This design was run with modified .lib files in place of the original ASAP7 PDK's. Gate delays, capacitances and power were changed (see the excerpt below), so these are not the results of the original ASAP7. The PDK's .lef, .gds and wire RC files are unchanged.

<file path="src/rtl/rf_bank_read_scheduler_if.sv">
// rf_bank_read_scheduler_if
//  Operand-read request / register-file read bus between the issue stage
//  and the banked read scheduler.
//  master : issue side (drives requests, CDB write, flush; sees Stall and reads)
//  slave  : scheduler side
//  Signals: Req_Valid, Src{1,2}_{Valid,Bank,Row}, OCID, WriteValid, WriteBank,
//           Flush -> scheduler; Stall, Rd_En, Rd_Row, Rd_Tag, Conflict_Cnt <- scheduler.
interface rf_bank_read_scheduler_if #(
  parameter int NUM_BANKS = 4,
  parameter int ROW_W     = 3,
  parameter int TAG_W     = 3
);
  localparam int BANK_W = $clog2(NUM_BANKS);

  logic                       Req_Valid;
  logic                       Src1_Valid;
  logic [BANK_W-1:0]          Src1_Bank;
  logic [ROW_W-1:0]           Src1_Row;
  logic                       Src2_Valid;
  logic [BANK_W-1:0]          Src2_Bank;
  logic [ROW_W-1:0]           Src2_Row;
  logic [TAG_W-2:0]           OCID;
  logic                       WriteValid;
  logic [BANK_W-1:0]          WriteBank;
  logic                       Flush;
  logic                       Stall;
  logic [NUM_BANKS-1:0]       Rd_En;
  logic [NUM_BANKS*ROW_W-1:0] Rd_Row;
  logic [NUM_BANKS*TAG_W-1:0] Rd_Tag;
  logic [15:0]                Conflict_Cnt;

  modport master (
    output Req_Valid, Src1_Valid, Src1_Bank, Src1_Row,
           Src2_Valid, Src2_Bank, Src2_Row, OCID,
           WriteValid, WriteBank, Flush,
    input  Stall, Rd_En, Rd_Row, Rd_Tag, Conflict_Cnt
  );

  modport slave (
    input  Req_Valid, Src1_Valid, Src1_Bank, Src1_Row,
           Src2_Valid, Src2_Bank, Src2_Row, OCID,
           WriteValid, WriteBank, Flush,
    output Stall, Rd_En, Rd_Row, Rd_Tag, Conflict_Cnt
  );
endinterface

</file>
<file path="src/rtl/rf_bank_read_scheduler.sv">
// rf_bank_read_scheduler
//  Queues up to two operand reads per instruction into per-bank FIFOs and
//  issues at most one read per bank per cycle. A CDB write to a bank blocks
//  that bank's read for the cycle; Flush drops everything queued.
//  Ports: clk, rst (async, active-low), bus (rf_bank_read_scheduler_if.slave).

// rf_bank_queue: one bank's circular FIFO of {row, tag} plus its read register.
//  i_s1_we/i_s2_we are already qualified with request acceptance.
module rf_bank_queue #(
  parameter int DEPTH = 4,
  parameter int ROW_W = 3,
  parameter int TAG_W = 3,
  localparam int ENT_W = ROW_W + TAG_W,
  localparam int PTR_W = $clog2(DEPTH),
  localparam int CNT_W = $clog2(DEPTH) + 1
) (
  input  logic             clk,
  input  logic             rst,
  input  logic             i_flush,
  input  logic             i_wr_blk,
  input  logic             i_s1_we,
  input  logic [ENT_W-1:0] i_s1_ent,
  input  logic             i_s2_we,
  input  logic [ENT_W-1:0] i_s2_ent,
  output logic [CNT_W-1:0] o_cnt,
  output logic             o_blocked,
  output logic             o_rd_en,
  output logic [ROW_W-1:0] o_rd_row,
  output logic [TAG_W-1:0] o_rd_tag
);
  logic [ENT_W-1:0] r_mem [DEPTH];
  logic [PTR_W-1:0] r_rd_ptr, r_wr_ptr;
  logic [CNT_W-1:0] r_cnt;
  logic             w_deq;
  logic [CNT_W-1:0] w_n_enq;

  assign w_deq     = (r_cnt != '0) & ~i_wr_blk & ~i_flush;
  assign w_n_enq   = CNT_W'(i_s1_we) + CNT_W'(i_s2_we);
  assign o_blocked = (r_cnt != '0) & i_wr_blk;
  assign o_cnt     = r_cnt;

  // Src1 takes the lower slot when both land in this bank.
  always_ff @(posedge clk) begin
    if (i_s1_we) r_mem[r_wr_ptr] <= i_s1_ent;
    if (i_s2_we) r_mem[r_wr_ptr + PTR_W'(i_s1_we)] <= i_s2_ent;
  end

  always_ff @(posedge clk or negedge rst) begin
    if (!rst) begin
      r_rd_ptr <= '0;
      r_wr_ptr <= '0;
      r_cnt    <= '0;
      o_rd_en  <= 1'b0;
      o_rd_row <= '0;
      o_rd_tag <= '0;
    end else if (i_flush) begin
      r_rd_ptr <= '0;
      r_wr_ptr <= '0;
      r_cnt    <= '0;
      o_rd_en  <= 1'b0;
    end else begin
      r_wr_ptr <= r_wr_ptr + PTR_W'(w_n_enq);
      r_cnt    <= r_cnt + w_n_enq - CNT_W'(w_deq);
      o_rd_en  <= w_deq;
      if (w_deq) begin
        r_rd_ptr             <= r_rd_ptr + 1'b1;
        {o_rd_row, o_rd_tag} <= r_mem[r_rd_ptr];
      end
    end
  end
endmodule

module rf_bank_read_scheduler #(
  parameter int NUM_BANKS  = 4,
  parameter int FIFO_DEPTH = 4,
  parameter int ROW_W      = 3,
  parameter int TAG_W      = 3
) (
  input  logic                     clk,
  input  logic                     rst,
  rf_bank_read_scheduler_if.slave  bus
);
  localparam int BANK_W = $clog2(NUM_BANKS);
  localparam int CNT_W  = $clog2(FIFO_DEPTH) + 1;
  localparam int SUM_W  = CNT_W + 1;
  localparam int ENT_W  = ROW_W + TAG_W;

  logic                 w_accept;
  logic [NUM_BANKS-1:0] w_over, w_blocked;
  logic [ENT_W-1:0]     w_ent1, w_ent2;
  logic [15:0]          r_conflict_cnt;

  assign w_ent1 = {bus.Src1_Row, bus.OCID, 1'b0};
  assign w_ent2 = {bus.Src2_Row, bus.OCID, 1'b1};

  // Stall looks at the current occupancy only; a same-cycle dequeue gives no credit.
  assign bus.Stall = bus.Req_Valid & (|w_over);
  assign w_accept  = bus.Req_Valid & ~bus.Stall & ~bus.Flush;

  for (genvar b = 0; b < NUM_BANKS; b++) begin : g_bank
    logic             w_s1_hit, w_s2_hit, w_wr_blk;
    logic [1:0]       w_need;
    logic [CNT_W-1:0] w_cnt;

    assign w_s1_hit = bus.Src1_Valid & (bus.Src1_Bank == BANK_W'(b));
    assign w_s2_hit = bus.Src2_Valid & (bus.Src2_Bank == BANK_W'(b));
    assign w_wr_blk = bus.WriteValid & (bus.WriteBank == BANK_W'(b));
    assign w_need   = {1'b0, w_s1_hit} + {1'b0, w_s2_hit};
    assign w_over[b] = (SUM_W'(w_cnt) + SUM_W'(w_need)) > SUM_W'(FIFO_DEPTH);

    rf_bank_queue #(.DEPTH(FIFO_DEPTH), .ROW_W(ROW_W), .TAG_W(TAG_W)) u_q (
      .clk      (clk),
      .rst      (rst),
      .i_flush  (bus.Flush),
      .i_wr_blk (w_wr_blk),
      .i_s1_we  (w_accept & w_s1_hit),
      .i_s1_ent (w_ent1),
      .i_s2_we  (w_accept & w_s2_hit),
      .i_s2_ent (w_ent2),
      .o_cnt    (w_cnt),
      .o_blocked(w_blocked[b]),
      .o_rd_en  (bus.Rd_En[b]),
      .o_rd_row (bus.Rd_Row[b*ROW_W +: ROW_W]),
      .o_rd_tag (bus.Rd_Tag[b*TAG_W +: TAG_W])
    );
  end

  // Only one bank can be write-blocked per cycle, so this is at most +1.
  // Counting continues through Flush; the counter is only cleared by reset.
  always_ff @(posedge clk or negedge rst) begin
    if (!rst)                                          r_conflict_cnt <= '0;
    else if ((|w_blocked) && (r_conflict_cnt != 16'hFFFF)) r_conflict_cnt <= r_conflict_cnt + 16'd1;
  end

  assign bus.Conflict_Cnt = r_conflict_cnt;
endmodule

</file>
<file path="src/flat_wrapper.sv">
// flat-port wrapper written by rule: the top's interface ports become plain ports
module rf_bank_read_scheduler_flat 
#(
  parameter int NUM_BANKS  = 4,
  parameter int FIFO_DEPTH = 4,
  parameter int ROW_W      = 3,
  parameter int TAG_W      = 3
)
  (clk, rst, bus_Req_Valid, bus_Src1_Valid, bus_Src1_Bank, bus_Src1_Row, bus_Src2_Valid, bus_Src2_Bank, bus_Src2_Row, bus_OCID, bus_WriteValid, bus_WriteBank, bus_Flush, bus_Stall, bus_Rd_En, bus_Rd_Row, bus_Rd_Tag, bus_Conflict_Cnt);
  rf_bank_read_scheduler_if #(.NUM_BANKS(NUM_BANKS), .ROW_W(ROW_W), .TAG_W(TAG_W)) bus_i ();
  input  logic clk;
  input  logic rst;
  input wire logic [$bits(bus_i.Req_Valid)-1:0] bus_Req_Valid;
  input wire logic [$bits(bus_i.Src1_Valid)-1:0] bus_Src1_Valid;
  input wire logic [$bits(bus_i.Src1_Bank)-1:0] bus_Src1_Bank;
  input wire logic [$bits(bus_i.Src1_Row)-1:0] bus_Src1_Row;
  input wire logic [$bits(bus_i.Src2_Valid)-1:0] bus_Src2_Valid;
  input wire logic [$bits(bus_i.Src2_Bank)-1:0] bus_Src2_Bank;
  input wire logic [$bits(bus_i.Src2_Row)-1:0] bus_Src2_Row;
  input wire logic [$bits(bus_i.OCID)-1:0] bus_OCID;
  input wire logic [$bits(bus_i.WriteValid)-1:0] bus_WriteValid;
  input wire logic [$bits(bus_i.WriteBank)-1:0] bus_WriteBank;
  input wire logic [$bits(bus_i.Flush)-1:0] bus_Flush;
  output wire logic [$bits(bus_i.Stall)-1:0] bus_Stall;
  output wire logic [$bits(bus_i.Rd_En)-1:0] bus_Rd_En;
  output wire logic [$bits(bus_i.Rd_Row)-1:0] bus_Rd_Row;
  output wire logic [$bits(bus_i.Rd_Tag)-1:0] bus_Rd_Tag;
  output wire logic [$bits(bus_i.Conflict_Cnt)-1:0] bus_Conflict_Cnt;
  assign bus_i.Req_Valid = bus_Req_Valid;
  assign bus_i.Src1_Valid = bus_Src1_Valid;
  assign bus_i.Src1_Bank = bus_Src1_Bank;
  assign bus_i.Src1_Row = bus_Src1_Row;
  assign bus_i.Src2_Valid = bus_Src2_Valid;
  assign bus_i.Src2_Bank = bus_Src2_Bank;
  assign bus_i.Src2_Row = bus_Src2_Row;
  assign bus_i.OCID = bus_OCID;
  assign bus_i.WriteValid = bus_WriteValid;
  assign bus_i.WriteBank = bus_WriteBank;
  assign bus_i.Flush = bus_Flush;
  assign bus_Stall = bus_i.Stall;
  assign bus_Rd_En = bus_i.Rd_En;
  assign bus_Rd_Row = bus_i.Rd_Row;
  assign bus_Rd_Tag = bus_i.Rd_Tag;
  assign bus_Conflict_Cnt = bus_i.Conflict_Cnt;
  rf_bank_read_scheduler #(.NUM_BANKS(NUM_BANKS), .FIFO_DEPTH(FIFO_DEPTH), .ROW_W(ROW_W), .TAG_W(TAG_W)) u_core (.clk(clk), .rst(rst), .bus(bus_i));
endmodule
</file>
<file path="config.mk">
export PLATFORM = asap7
export DESIGN_NAME = rf_bank_read_scheduler_flat
export DESIGN_NICKNAME = d
export VERILOG_FILES = /design/src/rtl/rf_bank_read_scheduler_if.sv /design/src/rtl/rf_bank_read_scheduler.sv /design/src/flat_wrapper.sv
export SDC_FILE = /design/constraint.sdc
export NUM_CORES = 1
export LEC_CHECK = 0
export BUFFER_PORTS_ARGS = -buffer_cell BUFx2_ASAP7_75t_R
export CORE_ASPECT_RATIO = 1.5
export CORE_MARGIN = 1
export CORE_UTILIZATION = 61
export CORNER = TC
export CTS_BUF_LIST = BUFx8_ASAP7_75t_R BUFx16f_ASAP7_75t_R
export DETAILED_ROUTE_END_ITERATION = 10
export PLACE_DENSITY = 0.82
export SKIP_CTS_REPAIR_TIMING = 1
export SYNTH_ARGS = -nofsm -noshare
export SYNTH_HDL_FRONTEND = slang
export SYNTH_HIERARCHICAL = 1
export SYNTH_MINIMUM_KEEP_SIZE = 0
export SYNTH_SLANG_ARGS = --single-unit
export TC_NLDM_LIB_FILES = /design/modified/asap7sc7p5t_AO_RVT_TT_nldm_211120.lib /design/modified/asap7sc7p5t_INVBUF_RVT_TT_nldm_220122.lib /design/modified/asap7sc7p5t_OA_RVT_TT_nldm_211120.lib /design/modified/asap7sc7p5t_SIMPLE_RVT_TT_nldm_211120.lib /design/modified/asap7sc7p5t_SEQ_RVT_TT_nldm_220123.lib
</file>
<file path="constraint.sdc">
# times in ps, capacitances in fF
create_clock -name clk -period 580 [get_ports clk]
set_input_delay 116 -clock clk [delete_from_list [all_inputs] [get_ports clk]]
set_output_delay 116 -clock clk [all_outputs]
set_load 2 [all_outputs]
</file>
<file path="asap7_excerpts/config.mk">
# From asap7/config.mk (excerpt)
# The design's config.mk overrides what is set with ?=.
export DONT_USE_CELLS          = *x1p*_ASAP7* *xp*_ASAP7*
export DONT_USE_CELLS          += SDF* ICG*
export PLACE_DENSITY ?= 0.60
export MIN_ROUTING_LAYER       ?= M2
export MIN_CLK_ROUTING_LAYER   ?= M4
export MAX_ROUTING_LAYER       ?= M7
</file>
<file path="asap7_excerpts/tech.lef">
# From asap7/lef/asap7_tech_1x_201209.lef (excerpt)
LAYER M2
  TYPE ROUTING ;
  DIRECTION HORIZONTAL ;
  WIDTH 0.018 ;
  PITCH 0.045 0.036 ;
END M2
LAYER M3
  TYPE ROUTING ;
  DIRECTION VERTICAL ;
  PITCH 0.036 ;
  WIDTH 0.018 ;
END M3
LAYER M4
  TYPE ROUTING ;
  DIRECTION HORIZONTAL ;
  PITCH 0.048 ;
  WIDTH 0.024 ;
END M4
LAYER M5
  TYPE ROUTING ;
  DIRECTION VERTICAL ;
  PITCH 0.048 ;
  WIDTH 0.024 ;
END M5
LAYER M6
  TYPE ROUTING ;
  DIRECTION HORIZONTAL ;
  PITCH 0.064 ;
  WIDTH 0.032 ;
END M6
LAYER M7
  TYPE ROUTING ;
  DIRECTION VERTICAL ;
  PITCH 0.064 ;
  WIDTH 0.032 ;
  TYPE ROUTING ;
  DIRECTION VERTICAL ;
END M7
# From asap7/lef/asap7sc7p5t_28_R_1x_220121a.lef (excerpt)
SITE asap7sc7p5t
  CLASS CORE ;
  SIZE 0.054 BY 0.270 ;
END asap7sc7p5t
</file>
<file path="asap7_excerpts/setRC.tcl">
# From asap7/setRC.tcl (excerpt)
# kohm/um and fF/um, for estimates until the routed wires are extracted.
set_layer_rc -layer M2 -resistance 4.62311E-02 -capacitance 1.84542E-01
set_layer_rc -layer M3 -resistance 3.63251E-02 -capacitance 1.53955E-01
set_layer_rc -layer M4 -resistance 2.03083E-02 -capacitance 1.89434E-01
set_layer_rc -layer M5 -resistance 1.93005E-02 -capacitance 1.71593E-01
set_layer_rc -layer M6 -resistance 1.18619E-02 -capacitance 1.76146E-01
set_layer_rc -layer M7 -resistance 1.25311E-02 -capacitance 1.47030E-01
set_wire_rc -signal -resistance 3.23151E-02 -capacitance 1.73323E-01
set_wire_rc -clock -resistance 5.13971E-02 -capacitance 1.44549E-01
</file>
<file path="asap7_excerpts/modified/cells.lib">
/* modified .lib: these are not the original PDK's values */
/* Excerpt of the modified library that the flow read. It holds, for a selection of cell families,
   the type with the most instances after synthesis (run 1). It also covers part of the worst setup
   path after synthesis (run 1). Some of that path's arcs have their delay table, with only the
   index points near the path's slews and loads. Where several tables fit an arc's edges, the
   slowest sets its delay; tables that set no delay on this path are left out. The other tables are
   samples, cut to their first index points. Units and nominal conditions, the same in each file,
   are given once. Other cells, attributes and tables are omitted. */
/* /design/modified/asap7sc7p5t_AO_RVT_TT_nldm_211120.lib (modified) */
library (asap7sc7p5t_AO_RVT_TT_nldm_211120) {
  delay_model : table_lookup;
  capacitive_load_unit (1,ff);
  leakage_power_unit : "1pW";
  time_unit : "1ps";
  voltage_unit : "1V";
  nom_voltage : 0.7;
  lu_table_template (delay_template_7x7_x1) {
    variable_1 : input_net_transition;
    variable_2 : total_output_net_capacitance;
  }
  cell (AO21x1_ASAP7_75t_R) {
    area : 0.08748;
    leakage_power () {
      value : 49.7465;
    }
    pin (Y) {
      direction : output;
      function : "(A1 * A2) + (B)";
    }
    pin (A1) {
      direction : input;
      capacitance : 0.583826;
    }
    pin (A2) {
      direction : input;
      capacitance : 0.598521;
    }
    pin (B) {
      direction : input;
      capacitance : 0.599274;
    }
  }
  cell (AO221x1_ASAP7_75t_R) {
    area : 0.1458;
    pin (Y) {
      direction : output;
      function : "(A1 * A2) + (B1 * B2) + (C)";
      timing () {
        related_pin : "C";
        timing_sense : positive_unate;
        timing_type : combinational;
        when : "(A1 * !A2 * B1 * !B2)";
        cell_fall (delay_template_7x7_x1) {
          index_1 ("10, 20, 40");
          index_2 ("1.44, 2.88");
          values ( \
            "34.8567, 40.9298", \
            "37.3798, 43.4435", \
            "42.2101, 48.2978" \
          );
        }
      }
    }
    pin (A1) {
      direction : input;
      capacitance : 0.495506;
    }
    pin (A2) {
      direction : input;
      capacitance : 0.459486;
    }
    pin (B1) {
      direction : input;
      capacitance : 0.543728;
    }
    pin (B2) {
      direction : input;
      capacitance : 0.509202;
    }
    pin (C) {
      direction : input;
      capacitance : 0.505741;
    }
  }
}
/* /design/modified/asap7sc7p5t_INVBUF_RVT_TT_nldm_220122.lib (modified) */
library (asap7sc7p5t_INVBUF_RVT_TT_nldm_211120) {
  lu_table_template (delay_template_7x7_x1) {
    variable_1 : input_net_transition;
    variable_2 : total_output_net_capacitance;
  }
  cell (BUFx2_ASAP7_75t_R) {
    area : 0.0729;
    leakage_power () {
      value : 80.4913;
    }
    pin (Y) {
      direction : output;
      function : "A";
      timing () {
        related_pin : "A";
        timing_sense : positive_unate;
        timing_type : combinational;
        cell_rise (delay_template_7x7_x1) {
          index_1 ("40, 80");
          index_2 ("5.76, 11.52");
          values ( \
            "31.1832, 40.8886", \
            "37.4766, 47.2341" \
          );
        }
      }
    }
    pin (A) {
      direction : input;
      capacitance : 0.587707;
    }
  }
  cell (INVx1_ASAP7_75t_R) {
    area : 0.04374;
    leakage_power () {
      value : 34.788;
    }
    pin (Y) {
      direction : output;
      function : "!A";
      timing () {
        related_pin : "A";
        timing_sense : negative_unate;
        timing_type : combinational;
        cell_fall (delay_template_7x7_x1) {
          index_1 ("20, 40");
          index_2 ("0.72, 1.44, 2.88, 5.76");
          values ( \
            "12.9358, 17.1191, 23.5542, 35.4522", \
            "16.9843, 22.8129, 31.4665, 44.8627" \
          );
        }
      }
    }
    pin (A) {
      direction : input;
      capacitance : 0.694319;
    }
  }
}
/* /design/modified/asap7sc7p5t_OA_RVT_TT_nldm_211120.lib (modified) */
library (asap7sc7p5t_OA_RVT_TT_nldm_211120) {
  lu_table_template (delay_template_7x7_x1) {
    variable_1 : input_net_transition;
    variable_2 : total_output_net_capacitance;
  }
  power_lut_template (power_template_7x7_x1) {
    variable_1 : input_transition_time;
    variable_2 : total_output_net_capacitance;
  }
  cell (OA211x2_ASAP7_75t_R) {
    area : 0.11664;
    leakage_power () {
      value : 122.003;
    }
    pin (Y) {
      direction : output;
      function : "(A1 * B * C) + (A2 * B * C)";
      internal_power () {
        related_pin : "C";
        when : "(!A1 * A2 * B)";
        rise_power (power_template_7x7_x1) {
          index_1 ("5, 10, 20");
          index_2 ("1.44, 2.88, 5.76");
          values ( \
            "0.175153, 0.180906, 0.188257", \
            "0.173318, 0.179201, 0.187057", \
            "0.172012, 0.177444, 0.184827" \
          );
        }
      }
    }
    pin (A1) {
      direction : input;
      capacitance : 0.463687;
    }
    pin (A2) {
      direction : input;
      capacitance : 0.491063;
    }
    pin (B) {
      direction : input;
      capacitance : 0.374121;
    }
    pin (C) {
      direction : input;
      capacitance : 0.384231;
    }
  }
  cell (OA21x2_ASAP7_75t_R) {
    area : 0.10206;
    pin (Y) {
      direction : output;
      function : "(A1 * B) + (A2 * B)";
      timing () {
        related_pin : "A2";
        timing_sense : positive_unate;
        timing_type : combinational;
        cell_fall (delay_template_7x7_x1) {
          index_1 ("5, 10, 20, 40");
          index_2 ("1.44, 2.88");
          values ( \
            "29.9245, 34.2757", \
            "31.6421, 36.0074", \
            "35.6119, 39.9755", \
            "43.1953, 47.5842" \
          );
        }
      }
    }
    pin (A1) {
      direction : input;
      capacitance : 0.52695;
    }
    pin (A2) {
      direction : input;
      capacitance : 0.555646;
    }
    pin (B) {
      direction : input;
      capacitance : 0.544021;
    }
  }
}
/* /design/modified/asap7sc7p5t_SIMPLE_RVT_TT_nldm_211120.lib (modified) */
library (asap7sc7p5t_SIMPLE_RVT_TT_nldm_211120) {
  lu_table_template (delay_template_7x7_x1) {
    variable_1 : input_net_transition;
    variable_2 : total_output_net_capacitance;
  }
  power_lut_template (power_template_7x7_x1) {
    variable_1 : input_transition_time;
    variable_2 : total_output_net_capacitance;
  }
  cell (AND2x2_ASAP7_75t_R) {
    area : 0.08748;
    leakage_power () {
      value : 74.893;
    }
    pin (Y) {
      direction : output;
      function : "(A * B)";
    }
    pin (A) {
      direction : input;
      capacitance : 0.517159;
    }
    pin (B) {
      direction : input;
      capacitance : 0.563165;
    }
  }
  cell (AND3x1_ASAP7_75t_R) {
    area : 0.08748;
    pin (Y) {
      direction : output;
      function : "(A * B * C)";
      timing () {
        related_pin : "B";
        timing_sense : positive_unate;
        timing_type : combinational;
        cell_rise (delay_template_7x7_x1) {
          index_1 ("20, 40, 80");
          index_2 ("1.44, 2.88, 5.76");
          values ( \
            "35.1931, 42.732, 56.5551", \
            "39.8981, 47.5518, 61.458", \
            "46.7576, 54.5551, 68.6706" \
          );
        }
      }
    }
    pin (A) {
      direction : input;
      capacitance : 0.631038;
    }
    pin (B) {
      direction : input;
      capacitance : 0.591726;
    }
    pin (C) {
      direction : input;
      capacitance : 0.59095;
    }
  }
  cell (FAx1_ASAP7_75t_R) {
    area : 0.20412;
    leakage_power () {
      value : 129.435;
    }
    pin (CON) {
      direction : output;
      function : "(!A * !B) + (!A * !CI) + (!B * !CI)";
      timing () {
        related_pin : "B";
        timing_sense : negative_unate;
        timing_type : combinational;
        when : "(!A * CI)";
        cell_rise (delay_template_7x7_x1) {
          index_1 ("20, 40");
          index_2 ("2.88, 5.76, 11.52");
          values ( \
            "54.8064, 83.9488, 141.797", \
            "62.9751, 92.186, 149.623" \
          );
        }
      }
    }
    pin (SN) {
      direction : output;
      function : "(A * B * !CI) + (A * !B * CI) + (!A * B * CI) + (!A * !B * !CI)";
    }
    pin (A) {
      direction : input;
      capacitance : 2.0462;
    }
    pin (B) {
      direction : input;
      capacitance : 2.23632;
    }
    pin (CI) {
      direction : input;
      capacitance : 1.6738;
    }
  }
  cell (NAND2x1_ASAP7_75t_R) {
    area : 0.08748;
    leakage_power () {
      value : 61.1278;
    }
    pin (Y) {
      direction : output;
      function : "(!A) + (!B)";
      timing () {
        related_pin : "B";
        timing_sense : negative_unate;
        timing_type : combinational;
        cell_fall (delay_template_7x7_x1) {
          index_1 ("40, 80, 160");
          index_2 ("0.72, 1.44, 2.88, 5.76");
          values ( \
            "10.323, 13.5194, 18.5337, 26.2038", \
            "12.7849, 17.1103, 24.0163, 34.4409", \
            "15.4162, 21.2965, 30.7722, 45.0464" \
          );
        }
      }
    }
    pin (A) {
      direction : input;
      capacitance : 0.851557;
    }
    pin (B) {
      direction : input;
      capacitance : 0.851685;
    }
  }
  cell (NOR2x1_ASAP7_75t_R) {
    area : 0.08748;
    leakage_power () {
      value : 37.7489;
    }
    pin (Y) {
      direction : output;
      function : "(!A * !B)";
    }
    pin (A) {
      direction : input;
      capacitance : 0.961306;
    }
    pin (B) {
      direction : input;
      capacitance : 0.976493;
    }
  }
  cell (NOR3x1_ASAP7_75t_R) {
    area : 0.16038;
    pin (Y) {
      direction : output;
      function : "(!A * !B * !C)";
      timing () {
        related_pin : "C";
        timing_sense : negative_unate;
        timing_type : combinational;
        cell_rise (delay_template_7x7_x1) {
          index_1 ("10, 20");
          index_2 ("2.88, 5.76");
          values ( \
            "15.9347, 24.1171", \
            "17.6864, 25.8931" \
          );
        }
      }
    }
    pin (A) {
      direction : input;
      capacitance : 1.26321;
    }
    pin (B) {
      direction : input;
      capacitance : 1.22708;
    }
    pin (C) {
      direction : input;
      capacitance : 1.18579;
    }
  }
  cell (OR3x1_ASAP7_75t_R) {
    area : 0.08748;
    leakage_power () {
      value : 69.1505;
    }
    pin (Y) {
      direction : output;
      function : "(A) + (B) + (C)";
      timing () {
        related_pin : "B";
        timing_sense : positive_unate;
        timing_type : combinational;
        cell_fall (delay_template_7x7_x1) {
          index_1 ("10, 20, 40");
          index_2 ("0.72, 1.44");
          values ( \
            "27.4278, 30.87", \
            "29.7275, 33.1711", \
            "34.0285, 37.5141" \
          );
        }
      }
      internal_power () {
        related_pin : "C";
        rise_power (power_template_7x7_x1) {
          index_1 ("5, 10, 20");
          index_2 ("0.72, 1.44, 2.88");
          values ( \
            "0.0927345, 0.0966144, 0.0999619", \
            "0.0893153, 0.0931232, 0.0970781", \
            "0.0857565, 0.088734, 0.0919879" \
          );
        }
      }
    }
    pin (A) {
      direction : input;
      capacitance : 0.656575;
    }
    pin (B) {
      direction : input;
      capacitance : 0.613899;
    }
    pin (C) {
      direction : input;
      capacitance : 0.614216;
    }
  }
  cell (TIEHIx1_ASAP7_75t_R) {
    area : 0.04374;
    leakage_power () {
      value : 0.596246;
    }
    pin (H) {
      direction : output;
      function : "1";
    }
  }
  cell (XNOR2x2_ASAP7_75t_R) {
    area : 0.16038;
    leakage_power () {
      value : 96.9802;
    }
    pin (Y) {
      direction : output;
      function : "(A * B) + (!A * !B)";
      timing () {
        related_pin : "A";
        timing_sense : positive_unate;
        timing_type : combinational;
        when : "B";
        cell_rise (delay_template_7x7_x1) {
          index_1 ("5, 10, 20");
          index_2 ("1.44, 2.88, 5.76");
          values ( \
            "18.5456, 21.6754, 27.0504", \
            "19.5234, 22.6529, 28.0289", \
            "21.4274, 24.5464, 29.9024" \
          );
        }
      }
    }
    pin (A) {
      direction : input;
      capacitance : 0.933749;
    }
    pin (B) {
      direction : input;
      capacitance : 0.902734;
    }
  }
}
/* /design/modified/asap7sc7p5t_SEQ_RVT_TT_nldm_220123.lib (modified) */
library (asap7sc7p5t_SEQ_RVT_TT_nldm_220123) {
  lu_table_template (delay_template_7x7) {
    variable_1 : input_net_transition;
    variable_2 : total_output_net_capacitance;
  }
  power_lut_template (passive_power_template_7x1) {
    variable_1 : input_transition_time;
  }
  cell (DFFHQNx1_ASAP7_75t_R) {
    area : 0.2916;
    leakage_power () {
      value : 153.924;
    }
    pin (QN) {
      direction : output;
      function : "IQN";
      timing () {
        related_pin : "CLK";
        timing_sense : non_unate;
        timing_type : rising_edge;
        cell_rise (delay_template_7x7) {
          index_1 ("5, 10");
          index_2 ("0.72, 1.44");
          values ( \
            "47.3545, 52.2761", \
            "49.0974, 54.0246" \
          );
        }
      }
    }
    pin (CLK) {
      direction : input;
      capacitance : 0.398778;
      internal_power () {
        when : "(!D * !QN)";
        fall_power (passive_power_template_7x1) {
          index_1 ("5, 10");
          values ( \
            "0.631221, 0.627446" \
          );
        }
      }
    }
    pin (D) {
      direction : input;
      capacitance : 0.46941;
    }
    ff (IQN,IQNN) {
      clocked_on : "CLK";
      next_state : "!D";
    }
  }
}
</file>
Results with the modified .lib:
==> After elaboration in Yosys (flattened, before gate mapping) <==
Memory sizes are Yosys's and may differ from the RTL's. A register that Yosys moved wholly into a read port is not among the register bits.
Cells that the tools add are included.
{ "op_classes": {"order_cmp": 4, "add_sub_neg": 33, "n_eq_ne": 10, "n_bitwise": 41, "reduce_logical": 22, "n_mux": 36} }
{ "ops": {"columns": ["cell", "n"], "rows": [
  ["AND 1 bit", 35],
  ["two-way mux 2 bit", 12],
  ["two-way mux 1 bit", 20],
  ["adder 1 x 1 -> 2 bit", 8],
  ["adder 16 x 1 -> 16 bit, second input constant", 1],
  ["adder 3 x 2 -> 4 bit", 4],
  ["> comparator 4 x 3 -> 1 bit, second input constant", 4],
  ["!= test 16 bit, second input constant", 1],
  ["adder 3 x 2 -> 3 bit", 4],
  ["equality test 2 bit, second input constant", 6],
  ["two-way mux 3 bit", 4],
  ["nonzero test 3 bit", 4],
  ["subtractor 3 x 1 -> 3 bit", 4],
  ["adder 2 x 1 -> 2 bit", 4],
  ["adder 2 x 1 -> 2 bit, second input constant", 4],
  ["adder 2 bit", 4],
  ["AND reduction 2 bit", 4],
  ["nonzero test 2 bit", 4],
  ["OR reduction 4 bit", 2],
  ["equality test 2 x 1 -> 1 bit, second input constant", 3],
  ["zero test 2 bit", 3],
  ["inverter 1 bit", 6],
  ["zero test 1 bit", 4],
  ["logical AND 1 bit", 1]
]} }
{ "word_totals": {"reg_bits": 48, "ram_bits": 96, "elab_cells": 167, "memories": 4} }
{ "mem_list": {"columns": ["memory", "words", "word_bits", "rd", "rd_clocked_by_memory_dff", "wr", "line_no", "rtl"], "rows": [
  ["u_core.g_bank[0].u_q.r_mem", 4, 6, 1, 1, 2, "rf_bank_read_scheduler.sv:31", "logic [ENT_W-1:0] r_mem [DEPTH];"],
  ["u_core.g_bank[1].u_q.r_mem", 4, 6, 1, 1, 2, "rf_bank_read_scheduler.sv:31", null],
  ["u_core.g_bank[2].u_q.r_mem", 4, 6, 1, 1, 2, "rf_bank_read_scheduler.sv:31", null],
  ["u_core.g_bank[3].u_q.r_mem", 4, 6, 1, 1, 2, "rf_bank_read_scheduler.sv:31", null]
]} }

==> Longest topological paths before layout <==
Gate-level depths: netlist (run 1).
{ "logic_depth": {"ltp_word": 15, "ltp_mapped": 14, "depth_no_buf": 13} }

==> Cells and area by module <==
Netlist (run 1), hierarchy kept.
{ "by_module_without_submodules": {"columns": ["module", "seq_area_each_um2", "cells_per_inst", "area_per_inst_um2", "n_inst"], "rows": [
  ["rf_bank_queue (u_core.g_bank[2].u_q ...)", 12.306, 228, 29.845, 2],
  ["rf_bank_queue (u_core.g_bank[1].u_q)", 12.306, 228, 30.224, 1],
  ["rf_bank_queue (u_core.g_bank[0].u_q)", 12.306, 229, 30.137, 1],
  ["rf_bank_read_scheduler", 6.065, 133, 17.088, 1]
]} }

==> Least setup slack after synthesis (run 1) <==
OpenSTA, ideal clock, no wires.
{ "synth_timing": {"path_type": "input-to-reg", "start": "input bus_Src2_Bank[0]", "end": "memory u_core/g_bank[0].u_q/r_mem[3][2] in the netlist's numbering", "slack_ps": 55.3, "t_required_ps": 574.4, "cell_stages": 12, "arrival_time_ps": 519.2, "n_path_buf": 2, "path_cell_list": "AND3x1 OA21x2 AO221x1 NOR3x1 AND3x1 BUFx2 INVx1 FAx1 NAND2x1 BUFx2 OR3x1 AND3x1"} }
{ "synth_rtl": {"columns": ["element", "line_no", "rtl"], "rows": [
  ["from (decl)", "flat_wrapper.sv:18", "input wire logic [$bits(bus_i.Src2_Bank)-1:0] bus_Src2_Bank;"],
  ["to (decl)", "rf_bank_read_scheduler.sv:31", null]
]} }

==> Final worst setup path (run 1) <==
{ "layout_timing": {"start": "register u_core.g_bank[0].u_q.r_cnt[0]", "end": "register u_core.g_bank[1].u_q.r_cnt[2]"} }
{ "layout_between": {"elab_chain_len": 12, "elab_cells_between_ends": 13, "classes_between": "add/sub (4); order compare (1); mux (1); bitwise (6); reduce/logical (1)"} }
{ "layout_rtl": {"columns": ["element", "line_no", "rtl"], "rows": [
  ["from (decl)", "rf_bank_read_scheduler.sv:33", "logic [CNT_W-1:0] r_cnt;"],
  ["from (signal assigned)", "rf_bank_read_scheduler.sv:63", "r_cnt <= r_cnt + w_n_enq - CNT_W'(w_deq);"],
  ["adder 3 x 2 -> 4 bit *", "rf_bank_read_scheduler.sv:109", "assign w_over[b] = (SUM_W'(w_cnt) + SUM_W'(w_need)) > SUM_W'(FIFO_DEPTH);"],
  ["> comparator 4 x 3 -> 1 bit *", "rf_bank_read_scheduler.sv:109", null],
  ["OR reduction 4 bit *", "rf_bank_read_scheduler.sv:97", "assign bus.Stall = bus.Req_Valid & (|w_over);"],
  ["AND 1 bit *", "rf_bank_read_scheduler.sv:97", null],
  ["inverter 1 bit *", "rf_bank_read_scheduler.sv:98", "assign w_accept = bus.Req_Valid & ~bus.Stall & ~bus.Flush;"],
  ["AND 1 bit * (2 in a row)", "rf_bank_read_scheduler.sv:98", null],
  ["AND 1 bit (on tied branches)", "rf_bank_read_scheduler.sv:116, rf_bank_read_scheduler.sv:118", null],
  ["adder 1 x 1 -> 2 bit *", "rf_bank_read_scheduler.sv:38", "assign w_n_enq = CNT_W'(i_s1_we) + CNT_W'(i_s2_we);"],
  ["adder 3 x 2 -> 3 bit *", "rf_bank_read_scheduler.sv:63", null],
  ["subtractor 3 x 1 -> 3 bit *", "rf_bank_read_scheduler.sv:63", null],
  ["two-way mux 3 bit *", "rf_bank_read_scheduler.sv:56", "end else if (i_flush) begin"],
  ["to (signal assigned)", "rf_bank_read_scheduler.sv:63", null],
  ["to (decl)", "rf_bank_read_scheduler.sv:33", null]
]} }
Every way passes the cells marked *; elsewhere a longest branch is shown, timed or not.
A chain may end at the register's enable or synchronous reset.

==> Cells and area after synthesis (run 1), for the excerpt's cell types <==
{ "synth_cells_by_type": {"columns": ["lib_cell", "n", "total_area_um2"], "rows": [
  ["INVx1", 184, 8.048],
  ["DFFHQNx1", 96, 27.994],
  ["OR3x1", 94, 8.223],
  ["OA211x2", 73, 8.515],
  ["NAND2x1", 56, 4.899],
  ["AO21x1", 52, 4.549],
  ["AND2x2", 51, 4.461],
  ["AND3x1", 51, 4.461],
  ["BUFx2", 40, 2.916],
  ["OA21x2", 32, 3.266],
  ["XNOR2x2", 21, 3.368],
  ["NOR2x1", 15, 1.312],
  ["FAx1", 8, 1.633],
  ["NOR3x1", 7, 1.123],
  ["TIEHIx1", 5, 0.219],
  ["AO221x1", 1, 0.146],
  ["other types (30)", 260, 52.007],
  ["total", 1046, 137.139]
]} }

==> Cell delays on the worst setup path before layout (run 1) <==
OpenSTA, ideal clock, no wires.
{ "synth_path_start": {"path_type": "input-to-reg", "input_arrival_ps": 116.0} }
{ "synth_path_arcs": {"columns": ["lib_cell", "pins", "edges", "input_slew_ps", "load_cap_fF", "cell_delay_ps", "out_arrival_ps"], "rows": [
  ["AND3x1", "C -> Y", "fall -> fall", 0.0, 1.78, 20.2, 136.2],
  ["OA21x2", "A2 -> Y", "fall -> fall", 17.6, 0.51, 31.8, 168.0],
  ["AO221x1", "C -> Y", "fall -> fall", 10.4, 1.80, 36.5, 204.5],
  ["NOR3x1", "C -> Y", "fall -> rise", 19.8, 4.77, 23.0, 227.5],
  ["AND3x1", "B -> Y", "rise -> rise", 35.3, 3.65, 50.1, 277.7],
  ["BUFx2", "A -> Y", "rise -> rise", 44.0, 6.39, 32.9, 310.5],
  ["INVx1", "A -> Y", "rise -> fall", 27.0, 2.24, 23.1, 333.7],
  ["FAx1", "B -> CON", "fall -> rise", 26.7, 5.02, 79.2, 412.9],
  ["NAND2x1", "B -> Y", "rise -> fall", 141.9, 2.43, 26.5, 439.3],
  ["BUFx2", "A -> Y", "fall -> fall", 34.4, 6.10, 31.4, 470.8],
  ["OR3x1", "B -> Y", "fall -> fall", 21.2, 0.58, 29.3, 500.1],
  ["AND3x1", "C -> Y", "fall -> fall", 10.6, 0.47, 19.1, 519.2]
]} }
{ "synth_path_end": {"arrival_time_ps": 519.2, "t_required_ps": 574.4, "slack_ps": 55.3} }

Results with the modified .lib:
==> flow_summary.json, run 1 <==
{
  "dr_wl_m4_um": 225,
  "worst_hold_path_type": "in -> async",
  "detail_route.first_pass.iterations": 4,
  "synth_seq_cells": 168,
  "ys.flop_type": "DFFHQNx1",
  "design_area_um2": 152,
  "setup.worst_path.end_class": "flop",
  "wl_m3_um": 1390,
  "grt_setup_unrepaired": "false",
  "finalHoldViolCount": 0,
  "dp.cells": 1286,
  "drc": 0,
  "cts_buffers": 17,
  "synth_warnings": 37,
  "fin_nets": 1200,
  "fin_ws_ps": 73.3,
  "fmax_mhz": 1970,
  "synth_area_per_cell_um2": 0.131,
  "cellPowerDensity_nw_per_um2": 10300,
  "fillCellCount": 1196,
  "vias": 9796,
  "routed_wirelength_um": 2580,
  "multiInputGateArea_um2": 67.0,
  "finalCriticalPeriod_ps": 507,
  "die_w_um": 14.2,
  "ys_types": 46,
  "arrival_ps": 552,
  "pin_count": 66,
  "grt_pass1_vias": 8548,
  "seqCellArea_um2": 55.3,
  "path_cells": "INVx1 -> OA21x2 -> OR4x1 -> AO211x2 -> NOR3x1 -> AND3x1 -> BUFx3 -> INVx1 -> OR3x1 -> AND2x2 -> FAx1 -> XNOR2x2 -> XNOR2x2 -> AND2x2",
  "diodes": 0,
  "clkTransAtPathRegs_ps": 10,
  "wl_m2_um": 916,
  "grtUsageTotal_pct": 11.1,
  "drive_gt1_share_pct": 31.6,
  "dieArea_um2": 290,
  "die_y_um": 20.4,
  "skew_ps": 5.21,
  "yosysSeqAreaShare_pct": 40.3,
  "synthDominantCellAreaShare_pct": 20.4,
  "worst_setup_path_start_kind": "flop",
  "clockPowerShare_pct": 29.4,
  "wl_per_cell_um": 1.96,
  "ant_nets": 0,
  "relSlewSlack_pct": 36.0,
  "area_delta_synth_final_pct": 11.0,
  "synthArstFlopShare_pct": 42.9,
  "synth_area_leaders": "DFFHQNx1 (20%), DFFASRHQNx1 (20%), OA211x2 (6.2%), AO222x2 (6.1%), OR3x1 (6.0%)",
  "grt_pass1_wl_um": 4120,
  "intPower_mw": 1.14,
  "crit_path_top_delay_cell": "DFFASRHQNx1",
  "outcome": "completed",
  "p_comb_share_pct": 32.6,
  "root_buffer": "BUFx8",
  "synth_top_cell_by_area": "DFFHQNx1",
  "clk_path_buf_depth": 2,
  "via_per_inst": 7.43,
  "place_area_um2": 145,
  "worst-path-buf-inv": 3,
  "finalNonFillerCells": 1318,
  "clock_sinks": 168,
  "core_region_area_um2": 221,
  "netSwitchingPower_uw": 433,
  "port_buffers": 65,
  "max_stage_delay_ps": 64,
  "post-place-ws_ps": 47.0,
  "switching_share_pct": 27.6,
  "cap_violations": 0,
  "critical-path-top-delay-family": "simple AND/OR/NAND/NOR gates",
  "fin_crit_sh_pct": 87.4,
  "crit_type": "reg -> reg",
  "cp_max_fo": 10,
  "power_frac_seq_pct": 38.0,
  "row_count": 67,
  "clock_latency_ps": 67,
  "start_util_pct": 62.1,
  "worstMarginPinSlew_ps": 205,
  "dpl.hpwl_um": 1890,
  "ir_drop_mv": 4.13,
  "gp_congestion": 0.577,
  "ctsHtreeMaxLevel": 4,
  "synth_cells": 1046,
  "maxSlewViolCount": 0,
  "leakagePower_nw": 77.7,
  "tritoncts": "built",
  "grt_max_degree": 70,
  "setup_viol": 0,
  "syn_area_um2": 137,
  "tns_ps": 0,
  "critPathRequiredTime_ps": 625,
  "drt_iter0_markers": 323,
  "grt_overflow": 0
}
[routing by layer]
layer  track usage (%)  vias to the layer above  part of all wire (%)
M1                   -                     3735                     -
M2                24.9                     5393                    35
M3                23.9                      613                    54
M4                2.48                       55                   8.7
M5                2.51                        0                   2.1
M6                   0                        0                     0
M7                   0                        -                     0
[worst paths after layout]
path / start / endpoint / slack [ps] / cells after the start
hold reg to reg: u_core/bus.Conflict_Cnt[15] / u_core/bus.Conflict_Cnt[15] / 57 / 1
setup reg to reg: u_core/g_bank[0].u_q/o_cnt[0] / u_core/g_bank[1].u_q/o_cnt[2] / 73 / 14
hold / removal: rst / u_core/g_bank[0].u_q/o_rd_tag[0] / 39 / 1
min in group clk: u_core/bus.Conflict_Cnt[15] / u_core/bus.Conflict_Cnt[15] / 57 / 1
setup / recovery: u_core/g_bank[0].u_q/o_cnt[0] / u_core/g_bank[1].u_q/o_cnt[2] / 73 / 14
max in group asynchronous: rst / u_core/g_bank[3].u_q/o_rd_tag[2] / 436 / 2
[metrics by stage]
| stage | power, mW | utilization [%] | hold WS (ps) |
|---|---|---|---|
| after floorplan | 1.03 | - | 54.3 |
| after global placement | 1.11 | 65.7 | 55.9 |
| after detailed placement | 1.11 | 65.7 | 57.0 |
| after CTS | 1.57 | 68.9 | 36.6 |
| after global routing | 1.61 | 68.9 | 35.7 |
| final | 1.57 | 68.9 | 38.6 |
[cells in the mapped netlist, drive strengths merged (8+ instances only)]
cell	number
INV	194
DFFHQN	96
OR3	96
OA211	73
DFFASRHQN	72
BUF	65
NAND2	57
AND2	55
AO21	54
AND3	53
AO222	48
OA21	32
XNOR2	28
AO32	25
NOR2	15
AND4	13
AOI21	11
OR2	11
FA	8
[cell type report]
| class | instances | share of cell area (%) |
|---|---|---|
| multi-input combinational | 613 | 44.0 |
| sequential | 168 | 36.3 |
| inverter | 194 | 5.76 |
| clock buffer | 21 | 4.23 |
| timing repair buffer | 77 | 3.80 |
| tie | 100 | 2.87 |
| tap | 134 | 2.57 |
| clock inverter | 11 | 0.402 |
[layout by cell type, fill, tap and decap left out, types with 2 or more instances in the layout]
master and instances:
AO21x1 52, BUFx2 65, NAND3x1 2, TIELOx1 16, AOI21x1 11, OR2x2 11
TIEHIx1 84, OAI21x1 7, INVx3 4, AND4x1 12, OA211x2 73, OR4x1 5
BUFx16f 19, XNOR2x2 21, AND2x2 51, INVx2 12, NOR3x1 7, INVx5 2
AO32x1 25, AND3x1 51, BUFx8 2, DFFASRHQNx1 72, OA21x2 32, BUFx3 12
INVx1 187, AO21x2 2, XNOR2x1 7, DFFHQNx1 96, AO222x2 48, AND2x4 4
FAx1 8, OR3x1 94, OR4x2 2, OR3x2 2, NAND2x1 56, NOR2x1 15
XOR2x2 7
[state kept, by name (all words and copies together), names as in the netlist]
register,flops
u_core/bus.Conflict_Cnt,16
u_core/g_bank.u_q/o_cnt,12
u_core/g_bank.u_q/o_rd_en,4
u_core/g_bank.u_q/o_rd_row,12
u_core/g_bank.u_q/o_rd_tag,12
u_core/g_bank.u_q/r_mem,96
u_core/g_bank.u_q/r_rd_ptr,8
u_core/g_bank.u_q/r_wr_ptr,8
[power by group through the flow]
stage                     clock network (mW)  logic, mW  registers (mW)
after CTS                              0.464      0.511           0.597
after global placement                     0      0.504           0.602
after global routing                   0.474      0.535           0.603
after floorplan                            0      0.460           0.570
after detailed placement                   0      0.510           0.604
final                                  0.462      0.512           0.597
[cell families (layout without fill, tap and decap cells)]
group | after synthesis | in the layout | share of synthesized area (%)
compound gates | 252 | 252 | 22.1
xor+xnor | 35 | 35 | 4.17
flops | 168 | 168 | 40.3
simple gates | 318 | 318 | 21.4
other cells | 6 | 100 | 0.191
buf+inv | 259 | 303 | 10.6
fa+ha+maj | 8 | 8 | 1.19
(Power assumes the default switching activity.)
==> inputs of run 2 (changes only) <==
--- a/config.mk
+++ b/config.mk
@@ -12,7 +12,7 @@
 export CORNER = TC
 export CTS_BUF_LIST = BUFx8_ASAP7_75t_R BUFx16f_ASAP7_75t_R
 export DETAILED_ROUTE_END_ITERATION = 10
-export PLACE_DENSITY = 0.82
+export PLACE_DENSITY_LB_ADDON = 0.05
 export SKIP_CTS_REPAIR_TIMING = 1
 export SYNTH_ARGS = -nofsm -noshare
 export SYNTH_HDL_FRONTEND = slang
Results with the modified .lib:
==> run 2 against run 1 <==
  * Cell area is 0.36% lower
  * Final cell count is 0.15% lower
  * Critical endpoint unchanged
  * Worst hold slack better by 19 ps
  * Global-route usage is 0.41 points higher
  * Utilization is 0.25 points lower
  * Total power is 1.6% lower
  * Routed wire length is 3.8% higher
==> flow_summary.json, run 2 (synthesized netlist as in run 1, its figures left out) <==
{
  "reg2reg_depth": 14,
  "drc": 0,
  "post-route-util_pct": 68.7,
  "grt_setup_unrepaired": "false",
  "drive_gt1_share_pct": 31.3,
  "drt_iter0_markers": 259,
  "relSlewSlack_pct": 19.8,
  "area_delta_synth_final_pct": 10.6,
  "vias": 9632,
  "clock_sinks": 168,
  "grt_overflow": 0,
  "use_m3_pct": 25.9,
  "dp.cells": 1284,
  "fmax_mhz": 1940,
  "port_buffers": 65,
  "finalNonFillerCells": 1316,
  "via_per_inst": 7.32,
  "ant_nets": 0,
  "cellPowerDensity_nw_per_um2": 10200,
  "routed_wirelength_um": 2680,
  "grt_pass1_wl_um": 4220,
  "crit_type": "reg -> reg",
  "start_util_pct": 62.1,
  "mostFrequentLayoutCells": "INVx1 (189), DFFHQNx1 (96), OR3x1 (94), TIEHIx1 (84), OA211x2 (73)",
  "fin_crit_sh_pct": 88.8,
  "leakagePower_nw": 77.2,
  "layout_commonest_cell": "INVx1",
  "core_region_area_um2": 221,
  "fin_nets": 1198,
  "die_w_um": 14.2,
  "grt_pass1_vias": 8611,
  "use_m4_pct": 2.92,
  "maxSlewViolCount": 0,
  "post-place-ws_ps": 43.5,
  "wl_m2_um": 916,
  "fin_ws_ps": 65.0,
  "worst_setup_path_start_kind": "flop",
  "clkTransAtPathRegs_ps": 10,
  "cp_max_fo": 9,
  "arrival_ps": 561,
  "detail_route.first_pass.iterations": 4,
  "worst_hold_path_type": "reg -> reg",
  "timing.rr.end": "u_core/g_bank[1].u_q/o_cnt[2]",
  "largest_reg_flops": 96,
  "crit_path_top_delay_cell": "DFFASRHQNx1",
  "reg2reg_from": "u_core/g_bank[0].u_q/o_cnt[1]",
  "cts_buffers": 17,
  "top_register": "u_core/g_bank.u_q/r_mem",
  "row_count": 67,
  "reg2reg_slack_ps": 65,
  "gp_congestion": 0.594,
  "cap_violations": 0,
  "clk_path_buf_depth": 2,
  "tritoncts": "built",
  "pin_count": 66,
  "critPathRequiredTime_ps": 626,
  "wl_per_cell_um": 2.04,
  "tns_ps": 0,
  "dieArea_um2": 290,
  "p_total_mw": 1.55,
  "max_stage_delay_ps": 70,
  "dpl.hpwl_um": 1950,
  "grtUsageTotal_pct": 11.5,
  "setup_viol": 0,
  "skew_ps": 7.60,
  "finalHoldViolCount": 0,
  "ir_drop_mv": 3.58,
  "dr_wl_m4_um": 218,
  "worstMarginPinSlew_ps": 257,
  "grt.busiest_layer": "M3",
  "clock_latency_ps": 69,
  "path_cells": "INVx1 -> OA21x2 -> OR4x1 -> AO211x2 -> NOR3x1 -> AND3x1 -> BUFx3 -> INVx1 -> OR3x1 -> AND2x2 -> FAx1 -> XNOR2x2 -> XNOR2x2 -> AND2x2",
  "die_y_um": 20.4,
  "cp-endpoint": "u_core/g_bank[1].u_q/o_cnt[2]",
  "ctsHtreeMaxLevel": 4,
  "grtUsagem2_pct": 23.6,
  "setup.worst_path.end_class": "flop",
  "outcome": "completed",
  "grt_max_degree": 73,
  "wl_m3_um": 1480,
  "root_buffer": "BUFx8",
  "diodes": 0,
  "crit_start": "u_core/g_bank[0].u_q/o_cnt[1]",
  "finalCriticalPeriod_ps": 515
}
## run 2: worst min path at each step
| stage | startpoint | end | slack (ps) | depth (start not counted) |
|---|---|---|---|---|
| after CTS | u_core/bus.Conflict_Cnt[15] | u_core/bus.Conflict_Cnt[15] | 57 | 1 |
| after floorplan | u_core/bus.Conflict_Cnt[15] | u_core/bus.Conflict_Cnt[15] | 54 | 1 |
| after global placement | u_core/bus.Conflict_Cnt[15] | u_core/bus.Conflict_Cnt[15] | 56 | 1 |
| after global routing | u_core/bus.Conflict_Cnt[15] | u_core/bus.Conflict_Cnt[15] | 59 | 1 |
| final | u_core/bus.Conflict_Cnt[15] | u_core/bus.Conflict_Cnt[15] | 57 | 1 |
| after detailed placement | u_core/bus.Conflict_Cnt[15] | u_core/bus.Conflict_Cnt[15] | 57 | 1 |
## run 2: power by group
part	switching (mW)	internal (mW)
Combinational	0.215	0.294
Sequential	0.0810	0.516
Clock	0.136	0.304
## run 2: worst max-delay path: cells and delay by family (launching register included)
kind / cells / cell delay [ps]
simple gates: 6 / 185
buf+inv: 3 / 81
flops: 1 / 70
compound gates: 2 / 68
xor+xnor: 2 / 58
fa+ha+maj: 1 / 30
## run 2: per-layer routing
layer | vias up | part of all wire [%]
M7 | - | 0
M6 | 0 | 0
M5 | 0 | 2.4
M4 | 58 | 8.1
M3 | 554 | 55
M2 | 5289 | 34
M1 | 3731 | -
## run 2: area by class of cell
class	count	area [um^2]
fill	1274	69.2
multi-input combinational	613	67.0
sequential	168	55.3
inverter	194	8.76
clock buffer	19	5.95
timing repair buffer	75	5.61
tie	100	4.37
tap	134	3.91
clock inverter	13	0.729
## run 2: stage by stage
step | hold slack [ps] | area [um^2]
3_3_place_gp | 56.4 | 145
4_1_cts | 57.3 | 152
3_5_place_dp | 57.0 | 145
2_1_floorplan | 54.3 | 141
5_1_grt | 59.2 | 152
6_report | 57.5 | 152
==> inputs of run 3 (changes only) <==
--- a/config.mk
+++ b/config.mk
@@ -8,9 +8,9 @@
 export BUFFER_PORTS_ARGS = -buffer_cell BUFx2_ASAP7_75t_R
 export CORE_ASPECT_RATIO = 1.5
 export CORE_MARGIN = 1
-export CORE_UTILIZATION = 61
+export CORE_UTILIZATION = 63
 export CORNER = TC
-export CTS_BUF_LIST = BUFx8_ASAP7_75t_R BUFx16f_ASAP7_75t_R
+export CTS_BUF_LIST = BUFx8_ASAP7_75t_R
 export DETAILED_ROUTE_END_ITERATION = 10
 export PLACE_DENSITY_LB_ADDON = 0.05
 export SKIP_CTS_REPAIR_TIMING = 1
Results with the modified .lib:
==> run 3 against run 2 <==
  * Utilization grew 1.1 points
  * Maximum frequency increased by 0.71%
  * Count of clock-buffer cells in the layout unchanged
  * Critical endpoint is now u_core/g_bank[2].u_q/o_cnt[2]
==> flow_summary.json, run 3 (synthesized netlist as in run 1, its figures left out) <==
{
  "outcome": "completed",
  "detail_route.first_pass.iterations": 4,
  "core_region_area_um2": 214,
  "hold_depth": 1,
  "cellPowerDensity_nw_per_um2": 9220,
  "dieArea_um2": 282,
  "finalHoldViolCount": 0,
  "cts_buffers": 17,
  "worstMarginPinSlew_ps": 256,
  "gp_congestion": 0.570,
  "top_register": "u_core/g_bank.u_q/r_mem",
  "port_buffers": 65,
  "wl_per_cell_um": 1.96,
  "diodes": 0,
  "drt_iter0_markers": 272,
  "skew_ps": 5.61,
  "reg2reg_depth": 14,
  "drc": 0,
  "tns_ps": 0,
  "crit_start": "u_core/g_bank[1].u_q/o_cnt[0]",
  "largest_reg_flops": 96,
  "fin_nets": 1198,
  "row_count": 66,
  "grt_pass1_vias": 8715,
  "routed_wirelength_um": 2570,
  "fin_crit_sh_pct": 88.2,
  "cp_max_fo": 15,
  "pin_count": 66,
  "clk_path_buf_depth": 2,
  "cap_violations": 0,
  "grtUsageTotal_pct": 11.2,
  "tritoncts": "built",
  "layout_commonest_cell": "INVx1",
  "grt_pass1_wl_um": 4110,
  "arrival_ps": 546,
  "ctsHtreeMaxLevel": 4,
  "reg2reg_slack_ps": 69,
  "worst_setup_path_start_kind": "flop",
  "area_delta_synth_final_pct": 8.68,
  "crit_type": "reg -> reg",
  "path_cells": "INVx1 -> OA21x2 -> OR4x1 -> AO211x2 -> NOR3x1 -> AND3x1 -> BUFx3 -> INVx1 -> OR3x1 -> AND2x2 -> FAx1 -> XNOR2x2 -> XNOR2x2 -> AND2x2",
  "mostFrequentLayoutCells": "INVx1 (187), DFFHQNx1 (96), OR3x1 (94), TIEHIx1 (84), OA211x2 (73)",
  "die_y_um": 20.1,
  "start_util_pct": 64.2,
  "clkTransAtPathRegs_ps": 14,
  "via_per_inst": 7.32,
  "die_w_um": 14.0,
  "ant_nets": 0,
  "worst_hold_path_type": "reg -> reg",
  "maxSlewViolCount": 0,
  "fin_hold_ws_ps": 57.7,
  "relSlewSlack_pct": 19.9,
  "hold_start": "u_core/bus.Conflict_Cnt[15]",
  "grt_overflow": 0,
  "critPathRequiredTime_ps": 615,
  "dpl.hpwl_um": 1870,
  "leakagePower_nw": 74.4,
  "setup.worst_path.end_class": "flop",
  "root_buffer": "BUFx8",
  "max_stage_delay_ps": 72,
  "crit_path_top_delay_cell": "DFFASRHQNx1",
  "clock_sinks": 168,
  "grt_max_degree": 73,
  "grt_setup_unrepaired": "false",
  "fmax_mhz": 1960,
  "ir_drop_mv": 2.61,
  "vias": 9618,
  "drive_gt1_share_pct": 31.5,
  "finalCriticalPeriod_ps": 511,
  "reg2reg_from": "u_core/g_bank[1].u_q/o_cnt[0]",
  "clock_latency_ps": 55,
  "setup_viol": 0
}
run 3: changes by cell type in the layout (fill, tap and decap cells not counted):
cell	delta
INVx4	+3
INVx1	-2
BUFx16f	-18
INVx3	-1
BUFx8	+18
run 3: where the power goes:
group / internal [mW] / switching, mW
Combinational: 0.294 / 0.215
Sequential: 0.513 / 0.0814
Clock: 0.158 / 0.113
run 3: stage by stage:
step,instance area (um^2),setup slack [ps],total power [mW],util (%),cells
final,149,68.6,1.37,69.8,1314
after global routing,149,54.8,1.42,69.8,1314
after CTS,149,72.7,1.38,69.8,1314
after detailed placement,145,44.5,1.11,67.8,1282
after global placement,145,52.4,1.11,67.8,1282
after floorplan,141,55.3,1.03,-,1140
run 3: final cells by class:
class	count	area (um^2)
clock inverter	13	0.831
fill	1216	64.6
timing repair buffer	75	5.61
sequential	168	55.3
clock buffer	19	3.32
multi-input combinational	613	67.0
tie	100	4.37
tap	132	3.85
inverter	194	8.76
run 3: critical path, delay by kind of cell, from the launching register on:
kind	cells	cell delay [ps]
fa+ha+maj	1	30
flops	1	72
buf+inv	3	79
compound gates	2	65
xor+xnor	2	58
simple gates	6	185
run 3: layer usage:
metal / share of wire [%] / wire length (um) / vias up / GRT usage, %
M7: 0 / 0 / - / 0
M6: 0 / 0 / 0 / 0
M5: 2.3 / 60 / 0 / 2.76
M4: 8.9 / 230 / 65 / 2.79
M3: 53 / 1370 / 579 / 24.1
M2: 36 / 916 / 5243 / 24.7
M1: - / - / 3731 / -
run 3: worst paths after layout:
path / endpoint
max: u_core/g_bank[2].u_q/o_cnt[2]
min: u_core/bus.Conflict_Cnt[15]
max reg2reg: u_core/g_bank[2].u_q/o_cnt[2]
min reg2reg: u_core/bus.Conflict_Cnt[15]
max in group asynchronous: u_core/g_bank[3].u_q/o_rd_tag[2]
min in group asynchronous: u_core/g_bank[0].u_q/o_rd_tag[1]
